### src/rtl/mem_access_arbiter.sv
// mem_access_arbiter: shares one byte-addressed memory unit between the instruction-fetch (I) and data (D) ports.
// Optional wait-state abort is compiled in when MEM_ARB_TIMEOUT_EN is defined.
module mem_access_arbiter #(
  parameter int ADDR_W         = 32,
  parameter int SYNC_STAGES    = 2,
  parameter int TIMEOUT_CYCLES = 64
) (
  input  logic              clk,
  input  logic              reset_n,
  input  logic              IReq,
  input  logic [ADDR_W-1:0] IAddr,
  output logic              IAck,
  output logic [31:0]       IRData,
  output logic              IErr,
  input  logic              DReq,
  input  logic              DRW,
  input  logic [1:0]        DSize,
  input  logic [ADDR_W-1:0] DAddr,
  input  logic [31:0]       DWData,
  output logic              DAck,
  output logic [31:0]       DRData,
  output logic              DErr,
  output logic              MemEnable,
  output logic              MemReadWrite,
  output logic [ADDR_W-1:0] MemAddress,
  output logic [31:0]       MemDataIn,
  output logic [1:0]        MemWordSel,
  input  logic [31:0]       MemDataOut,
  input  logic              MemMFC,
  output logic              Busy
);

  // state     | meaning
  // IDLE      | no transaction, arbitrate pending requests
  // ISSUE     | first cycle with Enable high, fields stable
  // WAIT_HI   | waiting for synchronized MFC to rise
  // WAIT_LO   | waiting for synchronized MFC to fall (data settled)
  // RESP      | Ack pulse to the granted port
  // RECOVER   | Enable low so the next access sees a fresh edge
  localparam logic [2:0] S_IDLE    = 3'd0;
  localparam logic [2:0] S_ISSUE   = 3'd1;
  localparam logic [2:0] S_WAIT_HI = 3'd2;
  localparam logic [2:0] S_WAIT_LO = 3'd3;
  localparam logic [2:0] S_RESP    = 3'd4;
  localparam logic [2:0] S_RECOVER = 3'd5;

  localparam logic PORT_I = 1'b0;
  localparam logic PORT_D = 1'b1;

  if (SYNC_STAGES < 2 || TIMEOUT_CYCLES < 1) begin : g_param_check
    $error("mem_access_arbiter: SYNC_STAGES must be >= 2 and TIMEOUT_CYCLES >= 1");
  end

  logic [2:0]             state_q, state_d;
  logic                   rr_q, rr_d;
  logic                   gnt_q, gnt_d;
  logic                   grant;
  logic [SYNC_STAGES-1:0] mfc_sync_q, mfc_sync_d;
  logic                   mfc_s;
  logic                   mem_enable_q, mem_enable_d;
  logic                   mem_rw_q, mem_rw_d;
  logic [ADDR_W-1:0]      mem_addr_q, mem_addr_d;
  logic [31:0]            mem_wdata_q, mem_wdata_d;
  logic [1:0]             mem_sel_q, mem_sel_d;
  logic                   i_ack_q, i_ack_d;
  logic [31:0]            i_rdata_q, i_rdata_d;
  logic                   i_err_q, i_err_d;
  logic                   d_ack_q, d_ack_d;
  logic [31:0]            d_rdata_q, d_rdata_d;
  logic                   d_err_q, d_err_d;
  logic                   timeout;

  assign mfc_sync_d = {mfc_sync_q[SYNC_STAGES-2:0], MemMFC};
  assign mfc_s      = mfc_sync_q[SYNC_STAGES-1];

`ifdef MEM_ARB_TIMEOUT_EN
  localparam int CNT_W = $clog2(TIMEOUT_CYCLES + 1);
  logic [CNT_W-1:0] wait_cnt_q, wait_cnt_d;
  logic             in_wait;

  assign in_wait = (state_q == S_WAIT_HI) || (state_q == S_WAIT_LO);
  // >= so a late MFC rise on the last allowed cycle still aborts in WAIT_LO
  assign timeout = in_wait && (wait_cnt_q >= CNT_W'(TIMEOUT_CYCLES - 1));

  always_comb begin
    wait_cnt_d = wait_cnt_q;
    if (state_q == S_ISSUE) begin
      wait_cnt_d = '0;
    end else if (in_wait) begin
      wait_cnt_d = wait_cnt_q + 1'b1;
    end
  end

  always_ff @(posedge clk or negedge reset_n) begin
    if (!reset_n) begin
      wait_cnt_q <= '0;
    end else begin
      wait_cnt_q <= wait_cnt_d;
    end
  end
`else
  assign timeout = 1'b0;
`endif

  always_comb begin
    state_d      = state_q;
    rr_d         = rr_q;
    gnt_d        = gnt_q;
    grant        = PORT_I;
    mem_enable_d = mem_enable_q;
    mem_rw_d     = mem_rw_q;
    mem_addr_d   = mem_addr_q;
    mem_wdata_d  = mem_wdata_q;
    mem_sel_d    = mem_sel_q;
    i_ack_d      = 1'b0;
    i_rdata_d    = i_rdata_q;
    i_err_d      = i_err_q;
    d_ack_d      = 1'b0;
    d_rdata_d    = d_rdata_q;
    d_err_d      = d_err_q;

    case (state_q)
      S_IDLE: begin
        if (IReq || DReq) begin
          if (IReq && DReq) grant = ~rr_q;
          else              grant = DReq ? PORT_D : PORT_I;
          gnt_d        = grant;
          rr_d         = grant;
          mem_enable_d = 1'b1;
          state_d      = S_ISSUE;
          if (grant == PORT_D) begin
            mem_rw_d    = DRW;
            mem_addr_d  = DAddr;
            mem_wdata_d = DWData;
            mem_sel_d   = DSize;
          end else begin
            mem_rw_d    = 1'b1;
            mem_addr_d  = IAddr;
            mem_wdata_d = '0;
            mem_sel_d   = 2'b10;
          end
        end
      end
      S_ISSUE: state_d = S_WAIT_HI;
      S_WAIT_HI, S_WAIT_LO: begin
        if (state_q == S_WAIT_HI && mfc_s) begin
          state_d = S_WAIT_LO;
        end else if (state_q == S_WAIT_LO && !mfc_s) begin
          state_d = S_RESP;
          if (gnt_q == PORT_I) begin
            i_ack_d   = 1'b1;
            i_rdata_d = MemDataOut;
            i_err_d   = 1'b0;
          end else begin
            d_ack_d   = 1'b1;
            d_rdata_d = mem_rw_q ? MemDataOut : 32'h0;
            d_err_d   = 1'b0;
          end
        end else if (timeout) begin
          state_d      = S_RESP;
          mem_enable_d = 1'b0;
          if (gnt_q == PORT_I) begin
            i_ack_d   = 1'b1;
            i_rdata_d = 32'h0;
            i_err_d   = 1'b1;
          end else begin
            d_ack_d   = 1'b1;
            d_rdata_d = 32'h0;
            d_err_d   = 1'b1;
          end
        end
      end
      S_RESP: begin
        mem_enable_d = 1'b0;
        state_d      = S_RECOVER;
      end
      S_RECOVER: state_d = S_IDLE;
      default:   state_d = S_IDLE;
    endcase
  end

  always_ff @(posedge clk or negedge reset_n) begin
    if (!reset_n) begin
      state_q      <= S_IDLE;
      rr_q         <= PORT_I;
      gnt_q        <= PORT_I;
      mfc_sync_q   <= '0;
      mem_enable_q <= 1'b0;
      mem_rw_q     <= 1'b0;
      mem_addr_q   <= '0;
      mem_wdata_q  <= '0;
      mem_sel_q    <= '0;
      i_ack_q      <= 1'b0;
      i_rdata_q    <= '0;
      i_err_q      <= 1'b0;
      d_ack_q      <= 1'b0;
      d_rdata_q    <= '0;
      d_err_q      <= 1'b0;
    end else begin
      state_q      <= state_d;
      rr_q         <= rr_d;
      gnt_q        <= gnt_d;
      mfc_sync_q   <= mfc_sync_d;
      mem_enable_q <= mem_enable_d;
      mem_rw_q     <= mem_rw_d;
      mem_addr_q   <= mem_addr_d;
      mem_wdata_q  <= mem_wdata_d;
      mem_sel_q    <= mem_sel_d;
      i_ack_q      <= i_ack_d;
      i_rdata_q    <= i_rdata_d;
      i_err_q      <= i_err_d;
      d_ack_q      <= d_ack_d;
      d_rdata_q    <= d_rdata_d;
      d_err_q      <= d_err_d;
    end
  end

  assign IAck         = i_ack_q;
  assign IRData       = i_rdata_q;
  assign IErr         = i_err_q;
  assign DAck         = d_ack_q;
  assign DRData       = d_rdata_q;
  assign DErr         = d_err_q;
  assign MemEnable    = mem_enable_q;
  assign MemReadWrite = mem_rw_q;
  assign MemAddress   = mem_addr_q;
  assign MemDataIn    = mem_wdata_q;
  assign MemWordSel   = mem_sel_q;
  assign Busy         = (state_q != S_IDLE);

endmodule

### config.mk
export PLATFORM = asap7
export DESIGN_NAME = mem_access_arbiter
export DESIGN_NICKNAME = d
export VERILOG_FILES = /design/src/rtl/mem_access_arbiter.sv
export SDC_FILE = /design/constraint.sdc
export NUM_CORES = 1
export LEC_CHECK = 0
export BUFFER_PORTS_ARGS = -buffer_cell BUFx2_ASAP7_75t_R
export CAP_MARGIN = 20
export CORE_MARGIN = 1.5
export CORE_UTILIZATION = 35
export CORNER = TC
export DETAILED_ROUTE_END_ITERATION = 8
export HOLD_SLACK_MARGIN = 6.0
export SLEW_MARGIN = 30
export SYNTH_ARGS = -nofsm -noshare
export SYNTH_HDL_FRONTEND = slang
export SYNTH_SLANG_ARGS = --single-unit
### constraint.sdc
# times in ps, capacitances in fF
create_clock -name clk -period 300 [get_ports clk]
set_clock_uncertainty 10 [all_clocks]
set_input_delay 60 -clock clk [delete_from_list [all_inputs] [get_ports clk]]
set_output_delay 60 -clock clk [all_outputs]
set_load 2 [all_outputs]
==> results.cfg, run 1 <==
[outcome]
status = finished clean

[route]
ant_nets = 0
drc = 0
first_pass_iters = 3
drtIter0Drc = 227
vias = 7949
vias_per_cell = 6.049
drt-total-wl_mm = 2.576
wire_per_inst_um = 1.960

[synthesis]
ys_types = 27
syn_area_um2 = 95.40
synth_cells = 646
syn_area_per_cell_um2 = 0.1477
synth_ff_type = DFFASRHQNx1
ys_seq_elements = 140
yosysSeqAreaShare_pct = 55.63
synthTopCellsByArea = DFFASRHQNx1, AO21x1, OA21x2
yosysTopAreaCellShare_pct = 55.63
synth_area_leader_cell = DFFASRHQNx1
async_reset_ff_share_pct = 100.0
synth_warnings = 1

[cts]
cts-buffers-inserted = 17
path_clk_slew_ps = 15
h-tree-depth = 4
cts_sinks = 140
cts.root.buffer_cell = BUFx4
cts_buffer_depth = 2
clk_latency_ps = 82
cts_tree = built

[final_layout]
area_growth_syn_to_layout_pct = 43.31
fillers = 1471
final_area_um2 = 136.7
finalNetCount = 1317
antenna_cells = 0
final_layout_size_suffix_gt1_share_pct = 47.15

[critical_path]
crit_required_ps = 354
crit_family = simple AND/OR/NAND/NOR gates
crit_start = state_q[2]
cp-end-kind = register
worstPathArrival_ps = 344
reg2reg_from = state_q[2]
cpPeakStageDelay_ps = 70
path_buf_inv = 2
slowest_stage = OR4x2
cp_cell_sequence = BUFx3, NAND2x2, OR4x2, INVx5, OA21x2
path_max_fanout = 33
crit_type = register to register
startpoint_type = register

[sta]
setup_viol_count_final = 0
whs_ps = 10.26
min_period_ps = 290.1
fin_setup_tns_ps = 0
rsz0062_at_grt = false
finalCritPeriodShare_pct = 96.70
timing.fmax_ghz = 3.447
fin_ws_ps = 9.901
slew_headroom_pct = 67.80
tightest_slew_ps = 103.0
hold_viol = 0
drv_slew = 0

[global_route]
grt_pass1_vias = 7382
grt_max_degree = 65
grt_pass1_wl_mm = 4.001
grt_usage_pct = 8.044
grt_overflow = 0

[floorplanning]
core_um2 = 266.8
fp.dieW_um = 19.51
die_h_um = 19.51
num_rows = 60
start_util_pct = 35.75
dieArea_um2 = 380.6
io_pins = 273

[run]
maxCapViolCount = 0

[placed_design]
io_buffer_count = 270
post-dp-hpwl_mm = 1.836
place_area_um2 = 121.5
place_ws_ps = 9.651
gp_congestion = 0.5293

[pwr]
p_per_area_mw_per_mm2 = 21350
seqPwrFrac_pct = 35.3
p_int_w = 0.001881
leakagePower_nw = 96.22
p_comb_share_pct = 46.3
swShare_pct = 35.55
vdd_drop_max_mv = 7.194
clock_power_share_pct = 18.3
power_switching_w = 0.001038

[hold_path]
hp-class = input port to register
hold_start = MemDataOut[21]
==> final timing paths <==
check,end,depth (start not counted),slack [ps]
setup / recovery,DRData[9],5,10
hold / removal,IRData[21],3,10
setup reg to reg,DRData[9],5,10
hold reg to reg,mfc_sync_q[1],1,38
max in group asynchronous,MemDataIn[24],3,224
min in group asynchronous,IRData[19],3,13
==> kinds of logic after synthesis <==
logic type             share of synthesized area, %
and+or+nand+nor                               10.39
other                                       0.09170
DFF                                           55.63
AOI/OAI and AO/OA                             21.92
buffers and inverters                         11.97
==> cells in the mapped netlist, drive strengths merged, types with 2 or more instances <==
master     instances
AND2              33
AND3              35
AO21              98
AO221             32
BUF               48
DFFASRHQN        140
INV              140
NAND2              4
NOR2              33
OA21              68
OAI21              2
OR3                5
==> cells in the final DEF, fill, tap and decap left out, types with 3 or more instances in the layout <==
master / count
DFFASRHQNx1: 140
OR3x1: 5
NOR2x1: 33
BUFx3: 15
AND2x2: 33
AND3x1: 34
INVx4: 4
BUFx6f: 5
AO221x1: 32
AO21x1: 98
BUFx2: 404
NAND2x1: 3
OA21x2: 68
BUFx10: 19
INVx5: 3
INVx1: 139
TIEHIx1: 140
==> timing repair <==
item                                    in CTS  in global routing
pin swaps                                    0                  0
setup buffers                                3                  0
hold endpoints to repair                   142                  6
hold buffers                               127                  6
resized for setup                            0                  1
endpoints found under the setup margin       1                 10
gates cloned                                 0                  0
==> worst register-to-register path, stage delays in order (launching register included) <==
cell and delay, ps:
DFFASRHQNx1 61, BUFx3 30, NAND2x2 11, OR4x2 70
INVx5 40, OA21x2 49
==> flip-flops by register name, summed over array words and instances, names as in the netlist <==
register,count
DAck,1
DRData,32
IAck,1
IRData,32
MemAddress,32
MemDataIn,32
MemEnable,1
MemReadWrite,1
MemWordSel,2
gnt_q,1
mfc_sync_q,2
state_q,3
==> area by class of cell <==
type / instances / area [um^2] / area share (%)
Sequential cell: 140 / 53.07 / 38.82
Timing Repair Buffer: 424 / 31.65 / 23.15
Multi-Input combinational cell: 316 / 30.82 / 22.54
Tie cell: 142 / 6.211 / 4.543
Inverter: 140 / 6.182 / 4.522
Clock buffer: 22 / 4.097 / 2.997
Tap cell: 120 / 3.499 / 2.559
Clock inverter: 10 / 1.181 / 0.8638
==> power by group through the flow <==
stage          clock network [W]  logic, W  registers, W
4_1_cts                 0.000541   0.00137       0.00103
3_5_place_dp                   0   0.00132       0.00105
6_report                0.000535   0.00135       0.00103
5_1_grt                 0.000558   0.00143       0.00104
3_3_place_gp                   0   0.00132       0.00105
2_1_floorplan                  0  0.000942       0.00104
==> metrics by stage <==
stage,power (W),cells,utilization [%]
after floorplan,0.001978,786,-
after global placement,0.002365,1146,45.52
after detailed placement,0.002372,1146,45.52
after CTS,0.002943,1308,51.07
after global routing,0.003035,1314,51.24
final,0.002919,1314,51.24
==> routing by layer <==
layer / GRT usage [%] / vias up / wire length, um
M1: - / 3003 / -
M2: 18.34 / 4270 / 1003
M3: 14.46 / 543 / 1112
M4: 4.418 / 133 / 334
M5: 2.683 / 0 / 126
M6: 0 / 0 / 0
M7: 0 / - / 0
Power figures use the tool's default switching activity.
==> inputs of run 2 (changes only) <==
==> constraint.sdc (replaced) <==
# times in ps, capacitances in fF
create_clock -name clk -period 300 [get_ports clk]
set_clock_uncertainty 10 [all_clocks]
set_input_delay 45 -clock clk [delete_from_list [all_inputs] [get_ports clk]]
set_output_delay 45 -clock clk [all_outputs]
set_load 2 [all_outputs]
==> run 2 against run 1 <==
  * Final cell count up 7.4%
  * Combinational power up 7%
  * Worst hold slack worse by 2.2 ps
  * Power up 3.2%
  * Register-to-register slack about the same
  * Global-route usage up 0.37 points
  * Sequential cell count unchanged
  * Die area unchanged
==> results.cfg, run 2 (synthesis results as in run 1) <==
[outcome]
status = finished clean

[floorplanning]
dieArea_um2 = 380.6
die_h_um = 19.51
fp.dieW_um = 19.51
io_pins = 273
num_rows = 60
start_util_pct = 35.75
core_um2 = 266.8

[pwr]
leakagePower_nw = 104.1
p_comb_share_pct = 48.1
power.total_w = 0.003012
p_int_w = 0.001932
vdd_drop_max_mv = 8.183
swShare_pct = 35.86
clock_power_share_pct = 17.6
p_per_area_mw_per_mm2 = 20900
seqPwrFrac_pct = 34.3
power_switching_w = 0.001080

[sta]
setup_viol_count_final = 0
rsz0062_at_grt = false
whs_ps = 8.072
drv_slew = 0
hold_viol = 0
timing.fmax_ghz = 3.462
tightest_slew_ps = 181.0
min_period_ps = 288.8
slew_headroom_pct = 43.42
fin_ws_ps = 11.18
fin_setup_tns_ps = 0
finalCritPeriodShare_pct = 96.27

[cts]
cts.root.buffer_cell = BUFx4
path_clk_slew_ps = 16
clk_latency_ps = 83
cts_buffer_depth = 2
cts_tree = built
cts-buffers-inserted = 17
cts_sinks = 140
h-tree-depth = 4

[route]
wire_per_inst_um = 1.917
drt-total-wl_mm = 2.705
drc = 0
first_pass_iters = 4
vias_per_cell = 5.978
vias = 8435
drtIter0Drc = 250
wl_m2_um = 979
ant_nets = 0
wl_m4_um = 384
wl_m3_mm = 1.212

[hold_path]
hp-class = input port to asynchronous set/reset pin

[placed_design]
io_buffer_count = 270
gp_congestion = 0.5325
post-dp-hpwl_mm = 1.845
place_ws_ps = 23.44

[final_layout]
fillers = 1467
antenna_cells = 0
layout_commonest_cell = BUFx2
final_cell_mix = BUFx2, DFFASRHQNx1, TIEHIx1
area_growth_syn_to_layout_pct = 51.05
finalNetCount = 1414
final_layout_size_suffix_gt1_share_pct = 51.20

[run]
maxCapViolCount = 0

[global_route]
grt_pass1_wl_mm = 4.212
grt_max_degree = 42
grt_pass1_vias = 7962
grt_usage_pct = 8.411
grt_overflow = 0

[critical_path]
worstPathArrival_ps = 355
crit_type = register to register
r2r_cells = 7
path_max_fanout = 38
crit_required_ps = 366
r2r_end = IRData[9]
cp-end-kind = register
r2r_slack_ps = 11
reg2reg_from = state_q[1]
startpoint_type = register
[run 2: cell count changes in the layout (fill, tap and decap cells not counted), sizes merged]
cell,before,now
BUF,446,540
CKINVDC,1,2
INV,149,151
[run 2: worst max path at each step]
stage,from,end
2_1_floorplan,state_q[0],MemReadWrite
3_3_place_gp,state_q[2],MemDataIn[8]
3_5_place_dp,state_q[2],MemDataIn[14]
4_1_cts,state_q[1],IRData[25]
5_1_grt,state_q[1],IRData[9]
6_report,state_q[1],IRData[9]
[run 2: through the flow]
| step | utilization (%) | instance area [um^2] | std cells |
|---|---|---|---|
| after detailed placement | 45.56 | 121.6 | 1145 |
| after CTS | 53.58 | 143.0 | 1396 |
| after floorplan | - | 101.5 | 786 |
| final | 54.01 | 144.1 | 1411 |
| after global routing | 54.01 | 144.1 | 1411 |
| after global placement | 45.56 | 121.6 | 1145 |
[run 2: final cells by class]
class | instances | area, um^2 | area share, %
inverter | 140 | 6.182 | 4.290
multi-input combinational | 316 | 30.82 | 21.39
sequential | 140 | 53.07 | 36.83
tap | 120 | 3.499 | 2.428
timing repair buffer | 521 | 38.91 | 27.01
clock buffer | 19 | 3.645 | 2.530
clock inverter | 13 | 1.750 | 1.214
tie | 142 | 6.211 | 4.310
[run 2: critical path, stage by stage, from the launching register on]
cell         delay (ps)
DFFASRHQNx1          64
BUFx3                31
NOR2x1               16
AND4x1               42
BUFx6f               38
NOR2x1               20
AO21x1               25
BUFx2                19
[run 2: timing repair]
| action | CTS | global route |
|---|---|---|
| gates resized for setup | 0 | 3 |
| pin swaps | 0 | 0 |
| setup buffers | 3 | 0 |
| setup endpoints to repair | 1 | 9 |
| hold endpoints to repair | 173 | 13 |
| hold buffers | 216 | 15 |
| cloned | 0 | 0 |
[run 2: power groups by stage]
stage / Clock, W / Sequential, W / Combinational [W]
finish: 0.000529 / 0.00103 / 0.00145
global route: 0.000552 / 0.00105 / 0.00153
CTS: 0.000537 / 0.00103 / 0.00146
detailed placement: 0 / 0.00106 / 0.00132
global placement: 0 / 0.00105 / 0.00132
floorplan: 0 / 0.00104 / 0.000942
[run 2: per-layer routing]
metal  share of wire (%)  GRT usage, %
M7                     0             0
M3                    45         15.89
M6                     0             0
M5                   4.7         2.600
M2                    36         18.24
M4                    14         4.802
==> inputs of run 3 (changes only) <==
--- a/config.mk
+++ b/config.mk
@@ -8,10 +8,11 @@
 export BUFFER_PORTS_ARGS = -buffer_cell BUFx2_ASAP7_75t_R
 export CAP_MARGIN = 20
 export CORE_MARGIN = 1.5
-export CORE_UTILIZATION = 35
+export CORE_UTILIZATION = 50
 export CORNER = TC
 export DETAILED_ROUTE_END_ITERATION = 8
 export HOLD_SLACK_MARGIN = 6.0
+export PLACE_DENSITY = 0.81
 export SLEW_MARGIN = 30
 export SYNTH_ARGS = -nofsm -noshare
 export SYNTH_HDL_FRONTEND = slang
==> run 3 against run 2 <==
  * First-iteration DRC count fell by 23%
  * Sequential share of layout area rose by 0.43 points
  * Count of clock-buffer cells in the layout rose by 2
  * Sequential power barely moved
  * Routed wire length rose by 1.5%
  * Critical path depth did not move
  * Sequential cell count did not move
  * Global-route usage rose by 2.5 points
  * Register-to-register slack got worse by 4 ps
  * Cell area fell by 1.2%
  * Non-clock buffer count fell by 9
  * Critical endpoint unchanged
  * Largest power group unchanged
==> results.cfg, run 3 (synthesis results as in run 1) <==
[outcome]
status = finished clean

[cts]
cts_sinks = 140
h-tree-depth = 4
path_clk_slew_ps = 15
cts.root.buffer_cell = BUFx4
clk_latency_ps = 83
cts_buffer_depth = 2
cts_setup_buffers = 0
cts-buffers-inserted = 17
cts_tree = built

[pwr]
p_int_w = 0.001909
leakagePower_nw = 102.7
p_per_area_mw_per_mm2 = 20910
clock_power_share_pct = 17.7
vdd_drop_max_mv = 6.640
seqPwrFrac_pct = 35.0
power.total_w = 0.002978
p_comb_share_pct = 47.3
swShare_pct = 35.89
power_switching_w = 0.001069

[route]
ant_nets = 0
drt-total-wl_mm = 2.746
vias_per_cell = 6.255
first_pass_iters = 4
drc = 0
drtIter0Drc = 193
wire_per_inst_um = 1.987
vias = 8645

[placed_design]
place_ws_ps = 28.74
placed_cells = 1129
place_area_um2 = 121.1
gp_congestion = 0.5782
post-dp-hpwl_mm = 1.766
io_buffer_count = 270

[floorplanning]
core_um2 = 185.9
fp.dieW_um = 16.81
start_util_pct = 51.32
die_h_um = 16.81
dieArea_um2 = 282.6
io_pins = 273
num_rows = 50

[hold_path]
whs_endpoint = IRData[12]
hp-class = input port to register
hold_start = MemDataOut[12]
hold_depth = 4

[sta]
hold_viol = 0
min_period_ps = 292.6
rsz0062_at_grt = false
drv_slew = 0
finalCritPeriodShare_pct = 97.53
fin_ws_ps = 7.406
setup_viol_count_final = 0
fin_setup_tns_ps = 0
slew_headroom_pct = 49.11
tightest_slew_ps = 162.9
timing.fmax_ghz = 3.418

[global_route]
grt_max_degree = 65
grt_pass1_wl_mm = 3.994
grt_usage_pct = 10.87
grt_overflow = 0
grt_pass1_vias = 7919

[critical_path]
path_max_fanout = 64
crit_required_ps = 366
r2r_slack_ps = 7
reg2reg_from = state_q[1]
startpoint_type = register
crit_type = register to register
r2r_end = IRData[9]
worstPathArrival_ps = 359
r2r_cells = 7
cp-end-kind = register

[final_layout]
fillers = 832
regArea_um2 = 53.07
antenna_cells = 0
layout_commonest_cell = BUFx2
multi_input_area_um2 = 30.92
finalNetCount = 1405
area_growth_syn_to_layout_pct = 49.29
instances_no_fill = 1382
final_layout_size_suffix_gt1_share_pct = 50.78
final_cell_mix = BUFx2, DFFASRHQNx1, TIEHIx1
final_area_um2 = 142.4

[run]
maxCapViolCount = 0
-- run 3: changes by cell type in the layout (fill, tap and decap cells not counted), moves of 2 or more --
cell    previous run  this run
INVx5              4         1
BUFx6f             8         6
BUFx8              0         3
BUFx2            501       491
BUFx3             10        14
INVx4              3         6
-- run 3: how the worst max path moves through the flow --
stage                   from            to  slack, ps  depth (start not counted)
2_1_floorplan     state_q[0]  MemReadWrite         57                          5
3_3_place_gp      state_q[2]         gnt_q         31                          5
3_5_place_dp   mfc_sync_q[1]     DRData[8]         29                          4
4_1_cts           state_q[2]          Busy          7                          3
5_1_grt           state_q[0]    IRData[25]          2                          7
6_report          state_q[1]     IRData[9]          7                          7
-- run 3: final cells by class --
cell class / instances / area share, %
Tie cell: 142 / 4.361
Clock inverter: 11 / 0.7269
Sequential cell: 140 / 37.26
Clock buffer: 21 / 2.805
Multi-Input combinational cell: 316 / 21.71
Timing Repair Buffer: 512 / 26.75
Inverter: 140 / 4.330
Tap cell: 100 / 2.048
-- run 3: through the flow --
step	hold slack, ps	util (%)
after floorplan	13.84	-
after global placement	36.72	65.17
after detailed placement	38.21	65.17
after CTS	6.021	74.93
after global routing	5.188	76.61
final	9.754	76.61
-- run 3: metal layers --
| metal | vias up | GRT usage [%] | wire [um] |
|---|---|---|---|
| M7 | - | 0 | 0 |
| M6 | 2 | 0 | 0 |
| M5 | 2 | 3.192 | 120 |
| M4 | 151 | 6.038 | 402 |
| M3 | 767 | 21.52 | 1375 |
| M2 | 4544 | 22.72 | 848 |
| M1 | 3179 | - | - |
-- run 3: repair_timing --
item,4_1_cts,5_1_grt
setup endpoints to repair,0,4
hold endpoints to repair,168,35
resized for setup,0,2
hold buffers,180,41
-- run 3: power groups by stage --
stage                     sequential, W  clock (W)  combinational, W
after detailed placement        0.00105          0           0.00132
after CTS                       0.00104   0.000529           0.00138
after global placement          0.00104          0           0.00131
after floorplan                 0.00104          0          0.000942
final                           0.00104   0.000527           0.00141
after global routing            0.00105   0.000547           0.00147
-- run 3: critical path, stage by stage (launching register included) --
cell	delay, ps
DFFASRHQNx1	64
BUFx3	31
NOR2x1	16
AND4x1	33
BUFx8	48
NOR2x1	23
AO21x1	25
BUFx2	19
